$ cat src/rtl/band_color_fader.sv
// Maps peak-bin indices to programmable RGB332 band colours with hold timeout back to background.
// Optional COLOR_FADE_EN: channel-wise fade toward the target colour, one LSB per step.
module band_color_fader #(
  parameter int unsigned SAMPLES     = 32,
  parameter int unsigned NUM_BANDS   = 3,
  parameter int unsigned STEP_DIV    = 4,
  parameter int unsigned HOLD_CYCLES = 1024,
  localparam int unsigned IW = $clog2(SAMPLES),
  localparam int unsigned AW = (NUM_BANDS > 1) ? $clog2(NUM_BANDS) : 1
) (
  input  logic          clk,
  input  logic          rst_n,
  input  logic [IW-1:0] index_holder,
  input  logic          index_valid,
  input  logic [7:0]    backgroundColor,
  input  logic          pal_we,
  input  logic [AW-1:0] pal_addr,
  input  logic [7:0]    pal_data,
  output logic [7:0]    outColor,
  output logic          fading
);

  localparam int unsigned PW = IW + AW + 1;
  localparam int unsigned HW = (HOLD_CYCLES > 1) ? $clog2(HOLD_CYCLES) : 1;

  typedef enum logic {
    IDLE   = 1'b0,
    ACTIVE = 1'b1
  } stateT;

  stateT           state;
  stateT           stateNext;
  logic [AW-1:0]   bandReg;
  logic [AW-1:0]   bandNext;
  logic [HW-1:0]   holdCnt;
  logic [HW-1:0]   holdNext;
  logic [7:0]      palette [NUM_BANDS];
  logic [PW-1:0]   bandProd;
  logic [AW-1:0]   strobeBand;
  logic            palWrOk;
  logic [7:0]      target;

  // Bin index to band: index * NUM_BANDS / SAMPLES, truncating.
  assign bandProd   = PW'(index_holder) * PW'(NUM_BANDS);
  assign strobeBand = AW'(bandProd / PW'(SAMPLES));

  assign palWrOk = pal_we && ({1'b0, pal_addr} < (AW + 1)'(NUM_BANDS));
  assign target  = (state == ACTIVE) ? palette[bandReg] : backgroundColor;

  always_ff @(posedge clk) begin
    if (!rst_n) begin
      for (int i = 0; i < int'(NUM_BANDS); i++) begin
        palette[AW'(i)] <= (i == 0)                  ? 8'hFF :
                           (i == int'(NUM_BANDS) - 1) ? 8'h3F : 8'h07;
      end
    end else if (palWrOk) begin
      palette[pal_addr] <= pal_data;
    end
  end

  // A strobe always wins over hold expiry and reloads the counter.
  always_comb begin
    stateNext = state;
    bandNext  = bandReg;
    holdNext  = holdCnt;
    unique case (state)
      IDLE: begin
        if (index_valid) begin
          stateNext = ACTIVE;
          bandNext  = strobeBand;
          holdNext  = HW'(HOLD_CYCLES - 1);
        end
      end
      ACTIVE: begin
        if (index_valid) begin
          bandNext = strobeBand;
          holdNext = HW'(HOLD_CYCLES - 1);
        end else if (holdCnt == '0) begin
          stateNext = IDLE;
        end else begin
          holdNext = holdCnt - HW'(1);
        end
      end
      default: stateNext = IDLE;
    endcase
  end

  always_ff @(posedge clk) begin
    if (!rst_n) begin
      state   <= IDLE;
      bandReg <= '0;
      holdCnt <= '0;
    end else begin
      state   <= stateNext;
      bandReg <= bandNext;
      holdCnt <= holdNext;
    end
  end

`ifdef COLOR_FADE_EN
  localparam int unsigned SW = (STEP_DIV > 1) ? $clog2(STEP_DIV) : 1;

  logic [SW-1:0] stepCnt;
  logic          stepTick;
  logic [7:0]    outNext;
  logic [7:0]    palAtBandNext;
  logic [7:0]    targetNext;

  function automatic logic [2:0] stepChan(input logic [2:0] cur, input logic [2:0] tgt);
    if (cur < tgt) return cur + 3'd1;
    if (cur > tgt) return cur - 3'd1;
    return cur;
  endfunction

  // fading is registered alongside outColor against the target that will be live next cycle.
  always_comb begin
    stepTick      = (stepCnt == SW'(STEP_DIV - 1));
    outNext       = outColor;
    if (stepTick) begin
      outNext = {stepChan(outColor[7:5], target[7:5]),
                 stepChan(outColor[4:2], target[4:2]),
                 2'(stepChan({1'b0, outColor[1:0]}, {1'b0, target[1:0]}))};
    end
    palAtBandNext = (palWrOk && (pal_addr == bandNext)) ? pal_data : palette[bandNext];
    targetNext    = (stateNext == ACTIVE) ? palAtBandNext : backgroundColor;
  end

  always_ff @(posedge clk) begin
    if (!rst_n) begin
      stepCnt  <= '0;
      outColor <= 8'h00;
      fading   <= 1'b0;
    end else begin
      stepCnt  <= stepTick ? '0 : stepCnt + SW'(1);
      outColor <= outNext;
      fading   <= (outNext != targetNext);
    end
  end
`else
  always_ff @(posedge clk) begin
    if (!rst_n) begin
      outColor <= 8'h00;
    end else begin
      outColor <= target;
    end
  end

  assign fading = 1'b0;
`endif

endmodule

$ cat config.mk
export PLATFORM = ihp-sg13g2
export DESIGN_NAME = band_color_fader
export DESIGN_NICKNAME = d
export VERILOG_FILES = /design/src/rtl/band_color_fader.sv
export SDC_FILE = /design/constraint.sdc
export NUM_CORES = 1
export LEC_CHECK = 0
export BUFFER_PORTS_ARGS = -buffer_cell sg13g2_buf_2
export CORE_MARGIN = 35
export CORE_UTILIZATION = 59
export DETAILED_ROUTE_END_ITERATION = 7
export GPL_TIMING_DRIVEN = 0
export MAX_ROUTING_LAYER = Metal4
export PLACE_DENSITY = 0.86
export SLEW_MARGIN = 15
export SYNTH_ARGS = -nofsm -noshare
export SYNTH_HDL_FRONTEND = slang
export SYNTH_SLANG_ARGS = --single-unit
$ cat constraint.sdc
create_clock -name clk -period 2 [get_ports clk]
set_input_delay 0.1 -clock clk [delete_from_list [all_inputs] [get_ports clk]]
set_output_delay 0.1 -clock clk [all_outputs]
set_load 0.02 [all_outputs]
$ cat ihp-sg13g2_excerpts/config.mk
# Excerpt of ihp-sg13g2/config.mk
# The design's config.mk overrides what is set with ?=.
export DONT_USE_CELLS += \
sg13g2_lgcp_1 \
sg13g2_sighold \
sg13g2_slgcp_1 \
sg13g2_dfrbp_2
export IO_PLACER_V ?= Metal2
export IO_PLACER_H ?= Metal3
export CORE_MARGIN ?= 17.5
export PLACE_DENSITY ?= 0.65
export MIN_ROUTING_LAYER    ?= Metal2
export MAX_ROUTING_LAYER    ?= Metal5
$ cat ihp-sg13g2_excerpts/tech.lef
# Excerpt of ihp-sg13g2/lef/sg13g2_tech.lef
LAYER Metal2
  TYPE ROUTING ;
  DIRECTION VERTICAL ;
  PITCH 0.48 ;
  WIDTH 0.20 ;
END Metal2
LAYER Metal3
  TYPE ROUTING ;
  DIRECTION HORIZONTAL ;
  PITCH 0.42 ;
  WIDTH 0.20 ;
END Metal3
LAYER Metal4
  TYPE ROUTING ;
  DIRECTION VERTICAL ;
  PITCH 0.48 ;
  WIDTH 0.20 ;
END Metal4
LAYER Metal5
  TYPE ROUTING ;
  DIRECTION HORIZONTAL ;
  PITCH 0.42 ;
  WIDTH 0.20 ;
END Metal5
# Excerpt of ihp-sg13g2/lef/sg13g2_stdcell.lef
SITE CoreSite
  CLASS CORE ;
  SIZE 0.48 BY 3.78 ;
END CoreSite
$ cat ihp-sg13g2_excerpts/setRC.tcl
# Excerpt of ihp-sg13g2/setRC.tcl
# kohm/um and pF/um, for estimates until the routed wires are extracted.
set_layer_rc -layer Metal2 -resistance 2.53519E-03 -capacitance 1.69121E-04
set_layer_rc -layer Metal3 -resistance 1.54329E-03 -capacitance 1.82832E-04
set_layer_rc -layer Metal4 -resistance 6.31424E-04 -capacitance 1.66454E-04
set_layer_rc -layer Metal5 -resistance 6.84051E-04 -capacitance 8.57431E-05
set_wire_rc -signal -resistance 2.07259E-03 -capacitance 1.73072E-04
set_wire_rc -clock -resistance 2.48603E-03 -capacitance 1.44812E-04
$ cat ihp-sg13g2_excerpts/cells.lib
/* Parts of the Liberty data used for synthesis and timing (excerpt, values as in the source). It
   holds, for a selection of cell families, the type with the most instances after synthesis of run
   1. It also covers part of the worst setup path after synthesis of run 1. Delay tables are given
   for some arcs of that path, cut to the rows and columns near its slews and loads. Everything else
   is left out. */
/* ihp-sg13g2/lib/sg13g2_stdcell_typ_1p20V_25C.lib */
library (sg13g2_stdcell_typ_1p20V_25C) {
  delay_model : table_lookup;
  capacitive_load_unit (1,pf);
  leakage_power_unit : "1pW";
  time_unit : "1ns";
  voltage_unit : "1V";
  input_threshold_pct_fall : 50;
  input_threshold_pct_rise : 50;
  nom_temperature : 25;
  nom_voltage : 1.2;
  output_threshold_pct_fall : 50;
  output_threshold_pct_rise : 50;
  slew_lower_threshold_pct_fall : 20;
  slew_lower_threshold_pct_rise : 20;
  slew_upper_threshold_pct_fall : 80;
  slew_upper_threshold_pct_rise : 80;
  operating_conditions (sg13g2_stdcell_typ_1p20V_25C) {
    process : 1;
    temperature : 25;
    voltage : 1.2;
  }
  lu_table_template (TIMING_DELAY_7x7ds1) {
    variable_1 : input_net_transition;
    variable_2 : total_output_net_capacitance;
  }
  cell (sg13g2_a21oi_1) {
    area : 9.072;
    cell_leakage_power : 114.477;
    pin (Y) {
      direction : "output";
      function : "!((A1*A2)+B1)";
    }
    pin (A1) {
      direction : "input";
      capacitance : 0.00301392;
    }
    pin (A2) {
      direction : "input";
      capacitance : 0.00304949;
    }
    pin (B1) {
      direction : "input";
      capacitance : 0.00287829;
    }
  }
  cell (sg13g2_and3_1) {
    area : 12.7008;
    pin (X) {
      direction : "output";
      function : "(A*B*C)";
      timing () {
        related_pin : "B";
        timing_sense : positive_unate;
        timing_type : combinational;
        cell_fall (TIMING_DELAY_7x7ds1) {
          index_1 ("0.0186, 0.0966");
          index_2 ("0.001, 0.0234");
          values ( \
            "0.0656577, 0.1233", \
            "0.102498, 0.161188" \
          );
        }
      }
    }
    pin (A) {
      direction : "input";
      capacitance : 0.00253572;
    }
    pin (B) {
      direction : "input";
      capacitance : 0.00251441;
    }
    pin (C) {
      direction : "input";
      capacitance : 0.00252248;
    }
  }
  cell (sg13g2_buf_4) {
    area : 14.5152;
    pin (X) {
      direction : "output";
      function : "A";
      timing () {
        related_pin : "A";
        timing_sense : positive_unate;
        timing_type : combinational;
        cell_fall (TIMING_DELAY_7x7ds1) {
          index_1 ("0.0186, 0.0966, 0.174");
          index_2 ("0.001, 0.0936");
          values ( \
            "0.0624446, 0.126646", \
            "0.0998451, 0.165055", \
            "0.124525, 0.191821" \
          );
        }
      }
    }
    pin (A) {
      direction : "input";
      capacitance : 0.00370215;
    }
  }
  cell (sg13g2_dfrbpq_1) {
    area : 48.9888;
    cell_leakage_power : 510.516;
    pin (Q) {
      direction : "output";
      function : "IQ";
      timing () {
        related_pin : "CLK";
        timing_sense : non_unate;
        timing_type : rising_edge;
        cell_fall (TIMING_DELAY_7x7ds1) {
          index_1 ("0.0186, 0.0966, 0.174");
          index_2 ("0.001, 0.0234, 0.039");
          values ( \
            "0.154285, 0.209118, 0.243731", \
            "0.191894, 0.246853, 0.281603", \
            "0.217177, 0.272107, 0.306819" \
          );
        }
      }
    }
    pin (CLK) {
      direction : "input";
      capacitance : 0.00276968;
    }
    pin (D) {
      direction : "input";
      capacitance : 0.00141962;
    }
    pin (RESET_B) {
      direction : "input";
      capacitance : 0.00508666;
    }
    ff (IQ,IQN) {
      clear : "RESET_B'";
      clocked_on : "CLK";
      next_state : "D";
    }
  }
  cell (sg13g2_nand3_1) {
    area : 9.072;
    pin (Y) {
      direction : "output";
      function : "!(A*B*C)";
      timing () {
        related_pin : "B";
        timing_sense : negative_unate;
        timing_type : combinational;
        cell_fall (TIMING_DELAY_7x7ds1) {
          index_1 ("0.0966, 0.174");
          index_2 ("0.001, 0.0234");
          values ( \
            "0.0793009, 0.223065", \
            "0.0964369, 0.254611" \
          );
        }
      }
    }
    pin (A) {
      direction : "input";
      capacitance : 0.00287977;
    }
    pin (B) {
      direction : "input";
      capacitance : 0.00300949;
    }
    pin (C) {
      direction : "input";
      capacitance : 0.00297917;
    }
  }
  cell (sg13g2_nor3_1) {
    area : 9.072;
    cell_leakage_power : 95.0841;
    pin (Y) {
      direction : "output";
      function : "!(A+B+C)";
    }
    pin (A) {
      direction : "input";
      capacitance : 0.00301098;
    }
    pin (B) {
      direction : "input";
      capacitance : 0.00302226;
    }
    pin (C) {
      direction : "input";
      capacitance : 0.00289876;
    }
  }
  cell (sg13g2_nor4_2) {
    area : 21.7728;
    pin (Y) {
      direction : "output";
      function : "!(A+B+C+D)";
      timing () {
        related_pin : "A";
        timing_sense : negative_unate;
        timing_type : combinational;
        cell_rise (TIMING_DELAY_7x7ds1) {
          index_1 ("0.0186, 0.0966");
          index_2 ("0.001, 0.0468");
          values ( \
            "0.111204, 0.386114", \
            "0.13666, 0.41212" \
          );
        }
      }
    }
    pin (A) {
      direction : "input";
      capacitance : 0.00575888;
    }
    pin (B) {
      direction : "input";
      capacitance : 0.00571716;
    }
    pin (C) {
      direction : "input";
      capacitance : 0.00567206;
    }
    pin (D) {
      direction : "input";
      capacitance : 0.00553397;
    }
  }
  cell (sg13g2_or4_1) {
    area : 14.5152;
    pin (X) {
      direction : "output";
      function : "(A+B+C+D)";
      timing () {
        related_pin : "C";
        timing_sense : positive_unate;
        timing_type : combinational;
        cell_fall (TIMING_DELAY_7x7ds1) {
          index_1 ("0.0186, 0.0966");
          index_2 ("0.001, 0.0234");
          values ( \
            "0.166238, 0.252877", \
            "0.191865, 0.279143" \
          );
        }
      }
    }
    pin (A) {
      direction : "input";
      capacitance : 0.00258785;
    }
    pin (B) {
      direction : "input";
      capacitance : 0.00249715;
    }
    pin (C) {
      direction : "input";
      capacitance : 0.00246439;
    }
    pin (D) {
      direction : "input";
      capacitance : 0.00238229;
    }
  }
}
# Use of the excerpt's cells after synthesis of run 1

Cells by type:

| library cell     | number | area of all instances (um^2) |
|---|---|---|
| dfrbpq_1         | 47     | 2302.5 |
| a21oi_1          | 29     | 263.1 |
| nor3_1           | 23     | 208.7 |
| nand3_1          | 3      | 27.2 |
| nor4_2           | 1      | 21.8 |
| buf_4            | 1      | 14.5 |
| or4_1            | 1      | 14.5 |
| and3_1           | 1      | 12.7 |
| other types (23) | 120    | 1202.9 |
| all cells        | 226    | 4067.8 |

# Worst setup path after synthesis of run 1, arc by arc

Ideal clock, no wire load.

Path type: reg2reg
Clock arrival at the launching flip-flop: 0.0000 ns

Arc by arc:

| library cell | timing arc | transitions  | slew at the input (ns) | load capacitance (pF) | cell delay (ns) | arrival at the output (ns) |
|---|---|---|---|---|---|---|
| dfrbpq_1     | CLK -> Q   | rise -> fall | 0.0000                 | 0.0199                | 0.1915          | 0.1915 |
| nor4_2       | A -> Y     | fall -> rise | 0.0686                 | 0.0121                | 0.1944          | 0.3859 |
| nand3_1      | B -> Y     | rise -> fall | 0.1654                 | 0.0036                | 0.1123          | 0.4982 |
| buf_4        | A -> X     | fall -> fall | 0.0718                 | 0.0222                | 0.1028          | 0.6010 |
| or4_1        | C -> X     | fall -> fall | 0.0334                 | 0.0025                | 0.1768          | 0.7778 |
| and3_1       | B -> X     | fall -> fall | 0.0405                 | 0.0014                | 0.0771          | 0.8549 |

Data arrival time: 0.8549 ns
Data required time: 1.8826 ns
Path slack: 1.0277 ns

==> results of run 1 <==
==> layer usage <==
layer   vias to the layer above  share of wire, %
Metal1                      976                 -
Metal5                        -                 0
Metal3                       48                43
Metal4                        0               3.9
Metal2                      835                53
==> per-stage QoR <==
| stage | std cells | util [%] |
|---|---|---|
| floorplan | 272 | - |
| global placement | 304 | 71.6 |
| detailed placement | 315 | 72.8 |
| CTS | 325 | 74.9 |
| global route | 325 | 74.9 |
| finish | 325 | 74.9 |
==> power by group through the flow <==
stage | combinational (mW) | clock (mW) | sequential, mW
after global placement | 0.170 | 0 | 1.38
after detailed placement | 0.182 | 0 | 1.38
final | 0.185 | 0.357 | 1.37
after floorplan | 0.110 | 0 | 1.38
after CTS | 0.183 | 0.364 | 1.37
after global routing | 0.205 | 0.399 | 1.37
==> final timing paths <==
kind,from,endpoint,slack (ns),depth (start not counted)
setup reg to reg,register,outColor[5]$_SDFF_PN0_,0.82,5
hold / removal,backgroundColor[6],outColor[6]$_SDFF_PN0_,0.05,3
hold reg to reg,palette[1][4]$_SDFFCE_PN0P_,palette[1][4]$_SDFFCE_PN0P_,0.30,2
setup / recovery,register,outColor[5]$_SDFF_PN0_,0.82,5
==> worst min-delay path, stage by stage <==
cell     delay (ns)
buf_2          0.06
nand2_1        0.04
a21oi_1        0.05
==> flip-flops by register name, indices dropped and copies added (netlist names), named ones only <==
register  count
outColor      8
state         1
palette      24
bandReg       2
holdCnt      10
==> cells in the mapped netlist <==
master / count / area share, %
nor2b_1: 2 / 0.45
and2_1: 2 / 0.45
inv_1: 19 / 2.5
nor3_2: 3 / 1.2
a21oi_1: 29 / 6.5
buf_4: 1 / 0.36
a22oi_1: 2 / 0.53
buf_1: 7 / 1.2
nor4_2: 1 / 0.54
buf_2: 3 / 0.67
nand3_1: 3 / 0.67
mux2_1: 15 / 6.7
nand4_1: 2 / 0.54
tiehi: 1 / 0.18
tielo: 1 / 0.18
and3_1: 1 / 0.31
a221oi_1: 6 / 2.1
nor2_1: 12 / 2.1
nand2_1: 16 / 2.9
nor4_1: 3 / 0.80
a21o_1: 1 / 0.31
buf_8: 1 / 0.58
or4_1: 1 / 0.36
nor3_1: 23 / 5.1
nor2b_2: 1 / 0.31
or4_2: 1 / 0.40
or3_2: 2 / 0.71
dfrbpq_1: 47 / 57
nand3b_1: 2 / 0.62
o21ai_1: 13 / 2.9
nand2b_1: 5 / 1.1
==> area by class of cell <==
class                           instances  area [um2]  area share [%]
Buffer                                 12         116            2.37
Clock buffer                            9         131            2.66
Timing Repair Buffer                   43         370            7.54
Inverter                               19         103            2.11
Clock inverter                          1        5.44           0.111
Sequential cell                        47        2300            46.9
Multi-Input combinational cell        146        1530            31.2
Tie cell                               48         348            7.10
==> kinds of logic after synthesis <==
logic type	synth area share [%]
mux	6.69
flops	56.6
simple gates	18.6
other cells	0.357
compound gates	12.4
buf+inv	5.40
==> run_results.csv, run 1 <==
group,metric,value,unit
outcome,status,"finished clean",
job,maxCapViolCount,0,
setup_path,critPathBufInv,2,
setup_path,crit_path_end_kind,"register",
power_and_ir_drop,pwr-share-clk,18.7,%
setup_path,cp_cell_sequence,"buf_1, buf_1, mux2_1, a221oi_1, nor3_1",
power_and_ir_drop,switching_power,0.324,mW
power_and_ir_drop,p_int,1.59,mW
placement,pre_cts_ws,0.851,ns
setup_path,crit_fanout,8,
power_and_ir_drop,seqPwrFrac,71.6,%
finish,antenna_cells,0,
finish,area_growth,20.7,%
finish,final_area,4910,um2
route,metal3_length,3.49,mm
global_routing,grt_util_metal2,12.2,%
setup_path,crit_top_cell,"buf_1",
setup_path,critical_path_class,"register to register",
timing,setup_tns,0,ns
global_routing,metal4_usage,0,%
route,ant_nets,0,
synth,netlist_instances,226,
die,ioPinCount,36,
route,routed_wl,8.06,mm
route,dr_wl_metal4,311,um
clock_tree,cts_tree,"done",
timing,setup_viol,0,
global_routing,grt_util_metal3,7.06,%
die,start_util,62.1,%
finish,fill_cells,285,
finish,final_cell_mix,"dfrbpq_1, tiehi, buf_2, a21oi_1, nor3_1",
timing,final_max_slew_viol_count,0,
timing,hold_viol_final,0,
timing,skew,0.00384,ns
setup_path,required,2.11,ns
die,taps,0,
timing,fanout_violations,0,
die,chipWidth,153,um
synth,yosys_warnings,3,
worst_hold_path,hp-class,"primary input to register",
global_routing,grt_usage,6.47,%
clock_tree,cts.repair.resized,0,
synth,ys_seq_elements,47,
setup_path,slowest_delay,0.23,ns
power_and_ir_drop,pwr-share-comb,9.7,%
timing,fmax,845,MHz
clock_tree,clkTransAtPathRegs,0.04,ns
clock_tree,clock_path_buffers,2,
timing,period_minus_slack,1.18,ns
die,std_cell_rows,21,
route,wl_metal2,4.27,mm
placement,port_buffers,32,
synth,synth_cell_types,31,
clock_tree,cts.sinks,47,
finish,nets,353,
synth,syn-cell-area,4070,um2
setup_path,path_delay_family,"buffers and inverters",
finish,layout-drive-gt1-share,16.6,%
global_routing,grt_antenna_before_repair,0,
power_and_ir_drop,power_density,389,nW/um2
setup_path,critPathLaunchType,"register",
setup_path,cp.arrival,1.29,ns
route,wl_per_cell,24.8,um
timing,rsz0062_at_grt,"false",
global_routing,grt_start_max_net_pins,9,
power_and_ir_drop,swShare,17.0,%
timing,setup_ws,0.817,ns
die,fp.dieH,153,um
setup_path,cp_slowest_cell,"buf_1",
timing,final.period_utilization,59.2,%
global_routing,grt_pass1_vias,1918,
placement,gp_congestion,0.621,
clock_tree,clk_latency,0.23,ns
route,vias,1859,
route,drt_iter0_drc,138,
power_and_ir_drop,leakagePower,128,nW
clock_tree,htreeDepth,3,
synth,yosysSeqAreaShare,56.6,%
timing,slew-limit-headroom,83.3,%
global_routing,grt-ovfl-total,0,
global_routing,gr-max-usage-layer,"Metal2",
clock_tree,cts_root_buffer,"buf_4",
power_and_ir_drop,ir_drop,0.00540,V
die,core_area,6550,um2
placement,hpwl,6.52,mm
synth,syn_avg_cell_area,18.0,um2
route,drc,0,
clock_tree,cts_buffers,9,
global_routing,grt_pass1_wl,12.4,mm
timing,worstMarginPinSlew,0.418,ns
route,first_pass_iters,4,
route,via_per_inst,5.72,
placement,place_area,4770,um2
clock_tree,hold_buffers,0,
clock_tree,cts_setup_buffers,0,
timing,whs,0.0482,ns
die,dieArea,23400,um2
power_and_ir_drop,total_power,1.91,mW
Power figures use the tool's default switching activity.
==> inputs of run 2 (changes only) <==
--- a/config.mk
+++ b/config.mk
@@ -7,11 +7,11 @@
 export LEC_CHECK = 0
 export BUFFER_PORTS_ARGS = -buffer_cell sg13g2_buf_2
 export CORE_MARGIN = 35
-export CORE_UTILIZATION = 59
+export CORE_UTILIZATION = 50
 export DETAILED_ROUTE_END_ITERATION = 7
 export GPL_TIMING_DRIVEN = 0
 export MAX_ROUTING_LAYER = Metal4
-export PLACE_DENSITY = 0.86
+export PLACE_DENSITY = 0.77
 export SLEW_MARGIN = 15
 export SYNTH_ARGS = -nofsm -noshare
 export SYNTH_HDL_FRONTEND = slang
==> constraint.sdc (replaced) <==
create_clock -name clk -period 1.08 [get_ports clk]
set_input_delay 0.054 -clock clk [delete_from_list [all_inputs] [get_ports clk]]
set_output_delay 0.054 -clock clk [all_outputs]
set_load 0.02 [all_outputs]
==> run 2 against run 1 <==
Net effect: sequential share of layout area decreased by 1.5 points; utilization decreased by 9.9 points; critical path depth unchanged; highest routed layer unchanged; critical path type unchanged; non-clock buffer count increased by 11; register-to-register slack got worse by 0.77 ns; sequential power increased by 85%; power increased by 87%; largest cell class unchanged; count of clock-buffer cells in the layout unchanged; cell count increased by 3.4%; final area increased by 3.4%.
==> run_results.csv, run 2 (same netlist as run 1, synthesis figures left out) <==
group,metric,value,unit
outcome,status,"finished clean",
timing,fmax,970,MHz
route,ant_nets,0,
finish,layout-drive-gt1-share,17.3,%
die,dieArea,25700,um2
route,first_pass_iters,4,
finish,multi_input_area,1530,um2
placement,place_area,4770,um2
die,core_area,7800,um2
setup_path,worstRegToRegCells,5,
setup_path,cp.arrival,1.15,ns
route,drt_iter0_drc,79,
finish,nets,364,
finish,largestRegisters,"palette (24), holdCnt (10), outColor (8)",
setup_path,critPathLaunch,"holdCnt[2]$_SDFFE_PN0P_",
setup_path,r2r-start,"holdCnt[2]$_SDFFE_PN0P_",
die,ioPinCount,36,
die,fp.dieH,160,um
global_routing,grt_antenna_before_repair,0,
power_and_ir_drop,power_density,704,nW/um2
route,wl_per_cell,24.1,um
clock_tree,clock_path_buffers,2,
finish,final_area,5070,um2
finish,area_growth,24.7,%
finish,fill_cells,403,
finish,antenna_cells,0,
finish,layout_commonest_cell,"tiehi",
placement,hpwl,6.38,mm
clock_tree,clkTransAtPathRegs,0.05,ns
global_routing,grt_usage,6.03,%
timing,final.period_utilization,95.4,%
timing,worstMarginPinSlew,0.405,ns
route,vias,1849,
die,start_util,52.1,%
route,routed_wl,8.09,mm
timing,rsz0062_at_grt,"false",
power_and_ir_drop,ir_drop,0.00879,V
setup_path,endpoint,"holdCnt[7]$_SDFFE_PN0P_",
setup_path,cp_slowest_cell,"dfrbpq_2",
setup_path,critPathLaunchType,"register",
timing,period_minus_slack,1.03,ns
route,via_per_inst,5.50,
finish,postLayoutCoreUtil,65.0,%
timing,skew,0.00587,ns
timing,fanout_violations,0,
job,maxCapViolCount,0,
clock_tree,cts.sinks,47,
global_routing,grt-ovfl-total,0,
clock_tree,cts_tree,"done",
placement,gp_congestion,0.638,
clock_tree,cts_buffers,9,
finish,regMostFlops,"palette",
finish,ff_latch_area,2300,um2
die,std_cell_rows,23,
clock_tree,cts_root_buffer,"buf_4",
power_and_ir_drop,leakagePower,197,nW
timing,final_max_slew_viol_count,0,
clock_tree,htreeDepth,3,
setup_path,cp_cell_sequence,"nor4_2, nand3_1, buf_4, or4_1, and3_1",
setup_path,critical_path_class,"register to register",
setup_path,crit_fanout,8,
clock_tree,clk_latency,0.23,ns
global_routing,grt_pass1_vias,1991,
global_routing,grt_pass1_wl,12.8,mm
die,chipWidth,160,um
setup_path,slowest_delay,0.21,ns
timing,hold_viol_final,0,
setup_path,required,1.20,ns
route,drc,0,
placement,port_buffers,32,
setup_path,reg2reg_slack,0.05,ns
finish,final_cell_mix,"tiehi, dfrbpq_1, buf_2, a21oi_1, nor3_1",
timing,setup_viol,0,
die,taps,0,
global_routing,grt_start_max_net_pins,9,
timing,slew-limit-headroom,83.9,%
setup_path,reg2reg_to,"holdCnt[7]$_SDFFE_PN0P_",
setup_path,crit_path_end_kind,"register",
finish,largest_register_ffs,24,
worst_hold_path,hp-class,"primary input to register",
[run 2: layout make-up]
type | count | area share, %
tie cells | 48 | 6.87
flip-flops and latches | 47 | 45.4
clock buffers | 9 | 2.58
multi-input cells | 146 | 30.2
clock inverters | 1 | 0.107
inverters | 19 | 2.04
repair buffers | 55 | 10.7
plain buffers | 11 | 2.15
[run 2: worst min path at each step]
stage	startpoint	end	slack, ns	cells after the start
detailed placement	pal_data[3]	palette[1][3]$_SDFFCE_PN0P_	0.23	3
global route	backgroundColor[1]	outColor[1]$_SDFF_PN0_	0.0003	3
floorplan	pal_data[3]	palette[1][3]$_SDFFCE_PN0P_	0.15	2
finish	pal_data[2]	palette[1][2]$_SDFFCE_PN1P_	0.008	3
CTS	backgroundColor[1]	outColor[1]$_SDFF_PN0_	0.0004	3
global placement	pal_data[3]	palette[1][3]$_SDFFCE_PN0P_	0.23	3
[run 2: repair_timing]
item                                    in CTS  in global routing
endpoints found under the hold margin        7                  2
pin swaps                                    1                  4
endpoints found under the setup margin      10                  8
hold buffers                                 5                  2
resized for setup                            3                  3
setup buffers                                4                  1
[run 2: power by group]
| group | switching, mW | internal [mW] |
|---|---|---|
| Clock | 0.362 | 0.309 |
| Combinational | 0.188 | 0.174 |
| Sequential | 0.0597 | 2.48 |
[run 2: critical path: cells and delay by family, from the launching register on]
kind / cells / cell delay [ns]
and+or+nand+nor: 4 / 0.58
DFF: 1 / 0.21
buffers and inverters: 1 / 0.12
[run 2: per-stage QoR]
step / cells / power, mW / hold WS, ns / worst slack (ns) / TNS (ns)
floorplan: 272 / 2.76 / 0.150 / 0.108 / 0
global placement: 304 / 2.87 / 0.232 / 0.0247 / 0
detailed placement: 315 / 2.90 / 0.234 / -0.0932 / -0.519
CTS: 334 / 3.58 / 0.000369 / 0.0143 / 0
global route: 336 / 3.70 / 0.000344 / 0.000132 / 0
finish: 336 / 3.57 / 0.00760 / 0.0495 / 0
[run 2: metal layers]
metal,vias to the layer above,routed length (um),global-route usage [%]
Metal5,-,0,-
Metal4,0,249,0
Metal3,45,3640,6.96
Metal2,808,4200,10.9
Metal1,996,-,-
==> inputs of run 3 (changes only) <==
--- a/config.mk
+++ b/config.mk
@@ -5,6 +5,7 @@
 export SDC_FILE = /design/constraint.sdc
 export NUM_CORES = 1
 export LEC_CHECK = 0
+export ABC_AREA = 1
 export BUFFER_PORTS_ARGS = -buffer_cell sg13g2_buf_2
 export CORE_MARGIN = 35
 export CORE_UTILIZATION = 50
==> run 3 against run 2 <==
Net effect: the run now ends with negative setup slack unresolved; register-to-register slack worse by 0.20 ns; worst setup slack worse by 0.20 ns; die area is 0.83% lower; sequential cell count stayed put; wire length is 5.3% higher; hold slack better by 0.027 ns; first-iteration DRC count is 90% higher; cell count is 11% higher; sequential share of layout area is 0.83 points lower; synthesized area is 1.5% lower; combinational power is 8.6% higher; via count is 12% higher; highest routed layer unchanged.
==> run_results.csv, run 3 <==
group,metric,value,unit
route,first_pass_iters,4,
synth,synthTopCellsByCount,"dfrbpq_1, nand2_1, inv_1",
placement,gp_congestion,0.641,
finish,nets,396,
die,dieArea,25400,um2
timing,hold_viol_final,0,
timing,fanout_violations,0,
global_routing,grt_pass1_vias,2109,
synth,syn_avg_cell_area,16.1,um2
setup_path,reg2reg_slack,-0.15,ns
route,drt_iter0_drc,150,
clock_tree,cts_tree,"done",
synth,yosys.area.top_type_share,57.5,%
placement,port_buffers,34,
clock_tree,clk_latency,0.22,ns
power_and_ir_drop,pwr-share-clk,20.8,%
synth,synth_cell_types,22,
setup_path,path_delay_family,"simple AND/OR/NAND/NOR gates",
setup_path,critPathLaunch,"holdCnt[3]$_SDFFE_PN0P_",
worst_hold_path,hp-class,"primary input to register",
power_and_ir_drop,swShare,18.4,%
synth,netlist_top_cells_area,"dfrbpq_1, nand2_1, o21ai_1",
die,ioPinCount,36,
timing,final.period_utilization,114,%
worst_hold_path,min_from,"backgroundColor[0]",
finish,postLayoutCoreUtil,69.8,%
finish,area_growth,29.3,%
setup_path,critPathBufInv,4,
job,maxCapViolCount,0,
finish,antenna_cells,0,
global_routing,grt_start_max_net_pins,9,
route,routed_wl,8.52,mm
global_routing,grt_usage,6.19,%
die,fp.dieH,160,um
finish,largestRegisters,"palette (24), holdCnt (10), outColor (8)",
die,taps,0,
synth,synth-simple-area-share,17.6,%
die,core_area,7420,um2
die,chipWidth,160,um
finish,regMostFlops,"palette",
synth,synth_compound_gate_area_share,18.3,%
synth,yosys_warnings,3,
placement,hpwl,6.49,mm
setup_path,critPathLaunchType,"register",
clock_tree,clock_path_buffers,2,
setup_path,crit_path_end_kind,"register",
finish,layout-drive-gt1-share,23.0,%
timing,skew,0.00463,ns
clock_tree,cts_buffers,9,
synth,post-synth-top-count-cell,"dfrbpq_1",
route,drc,0,
timing,fmax,811,MHz
synth,synth_comb_area_leader,"compound AO/OA/AOI/OAI gates",
global_routing,grt_antenna_before_repair,0,
timing,setup_tns,-1.37,ns
power_and_ir_drop,leakagePower,170,nW
power_and_ir_drop,ir_drop,0.00572,V
synth,syn-cell-area,4010,um2
timing,slew-limit-headroom,86.0,%
timing,setup_ws,-0.153,ns
setup_path,slowest_delay,0.20,ns
timing,setup_viol,11,
clock_tree,cts.sinks,47,
power_and_ir_drop,switching_power,0.675,mW
clock_tree,clkTransAtPathRegs,0.05,ns
global_routing,grt-ovfl-total,0,
outcome,violations,"negative setup slack",
placement,place_area,4730,um2
finish,largest_register_ffs,24,
synth,synthMuxAreaShare,0,%
outcome,status,"finished, violations left",
power_and_ir_drop,power_density,708,nW/um2
route,wl_per_cell,22.8,um
timing,final_max_slew_viol_count,0,
synth,yosysSeqAreaShare,57.5,%
finish,final_area,5180,um2
route,vias,2064,
power_and_ir_drop,pwr-share-comb,10.7,%
timing,worstMarginPinSlew,0.350,ns
synth,synth_xor_xnor_area_share,0,%
setup_path,r2r-start,"holdCnt[3]$_SDFFE_PN0P_",
global_routing,grt_pass1_wl,13.2,mm
finish,final_cell_mix,"tiehi, dfrbpq_1, buf_2, inv_1, buf_1",
clock_tree,cts_root_buffer,"buf_4",
route,via_per_inst,5.52,
setup_path,crit_fanout,4,
timing,rsz0062_at_grt,"true",
setup_path,critical_path_class,"register to register",
synth,ys_seq_elements,47,
synth,yosys.area.top_type,"dfrbpq_1",
synth,ys.flop_type,"dfrbpq_1",
route,ant_nets,0,
setup_path,cp_slowest_cell,"dfrbpq_2",
die,std_cell_rows,22,
setup_path,required,1.18,ns
finish,layout_commonest_cell,"tiehi",
power_and_ir_drop,p_int,3.00,mW
setup_path,cp.arrival,1.34,ns
clock_tree,htreeDepth,3,
timing,period_minus_slack,1.23,ns
power_and_ir_drop,seqPwrFrac,68.5,%
die,start_util,54.0,%
setup_path,cp_cell_sequence,"inv_1, nand4_1, nor3_2, nand4_1, buf_4, buf_8, nand2_2, buf_8, nand2_2, a21oi_2",
synth,netlist_instances,249,
## run 3: changes by cell type in the layout (fill, tap and decap cells not counted), moves of 6 or more
| cell | before | now |
|---|---|---|
| nand2_1 | 16 | 29 |
| nand2_2 | 0 | 11 |
| a22oi_1 | 2 | 11 |
| buf_1 | 19 | 30 |
| a221oi_1 | 6 | 0 |
| dlygate4sd3_1 | 7 | 0 |
| inv_1 | 20 | 34 |
| nand3_1 | 3 | 20 |
| a21oi_2 | 0 | 7 |
| nor3_1 | 23 | 1 |
| mux2_1 | 15 | 0 |
| o21ai_1 | 13 | 29 |
## run 3: final timing paths
path / endpoint / cells after the start
min reg2reg: palette[2][1]$_DFFE_PP_ / 2
min: outColor[0]$_SDFF_PN0_ / 3
max reg2reg: holdCnt[7]$_SDFFE_PN0P_ / 10
max: holdCnt[7]$_SDFFE_PN0P_ / 10
## run 3: per-stage QoR
step           setup slack (ns)  power, mW  instances  hold slack (ns)
6_report                 -0.153       3.67        374           0.0346
4_1_cts                  -0.174       3.66        371           0.0185
3_5_place_dp             -0.347       2.87        339            0.257
2_1_floorplan           -0.0223       2.74        295            0.153
3_3_place_gp             -0.157       2.85        329            0.259
5_1_grt                  -0.229       3.81        374           0.0162
## run 3: routing by layer
layer,track usage [%],vias to the layer above,routed length [um]
Metal4,0,0,443
Metal1,-,1068,-
Metal5,-,-,0
Metal2,10.8,927,4220
Metal3,7.39,69,3860
## run 3: tightest hold or removal path, cell delays in order
cell and delay (ns):
buf_2 0.06, o21ai_1 0.09, a21oi_1 0.03
## run 3: cell families after synthesis
group / count (synthesis)
other cells: 2
buf+inv: 42
simple gates: 84
flops: 47
compound gates: 74
## run 3: what timing repair did
item	in CTS	in global routing
setup buffers	18	8
endpoints found under the setup margin	11	11
hold buffers	0	0
gates resized for setup	22	9
hold endpoints to repair	0	0
pin swaps	10	8
## run 3: cell type report
class                      count  area, um2
tie                           48        348
fill                         356       2240
clock buffer                  15        174
buffer                         7       61.7
sequential                    47       2310
timing repair buffer          63        610
multi-input combinational    158       1480
clock inverter                 1       5.44
inverter                      35        194
## run 3: power by group through the flow
stage	registers, mW	logic [mW]	clock network [mW]
floorplan	2.54	0.202	0
global placement	2.54	0.311	0
detailed placement	2.54	0.333	0
CTS	2.51	0.372	0.777
global route	2.52	0.441	0.845
finish	2.52	0.393	0.762
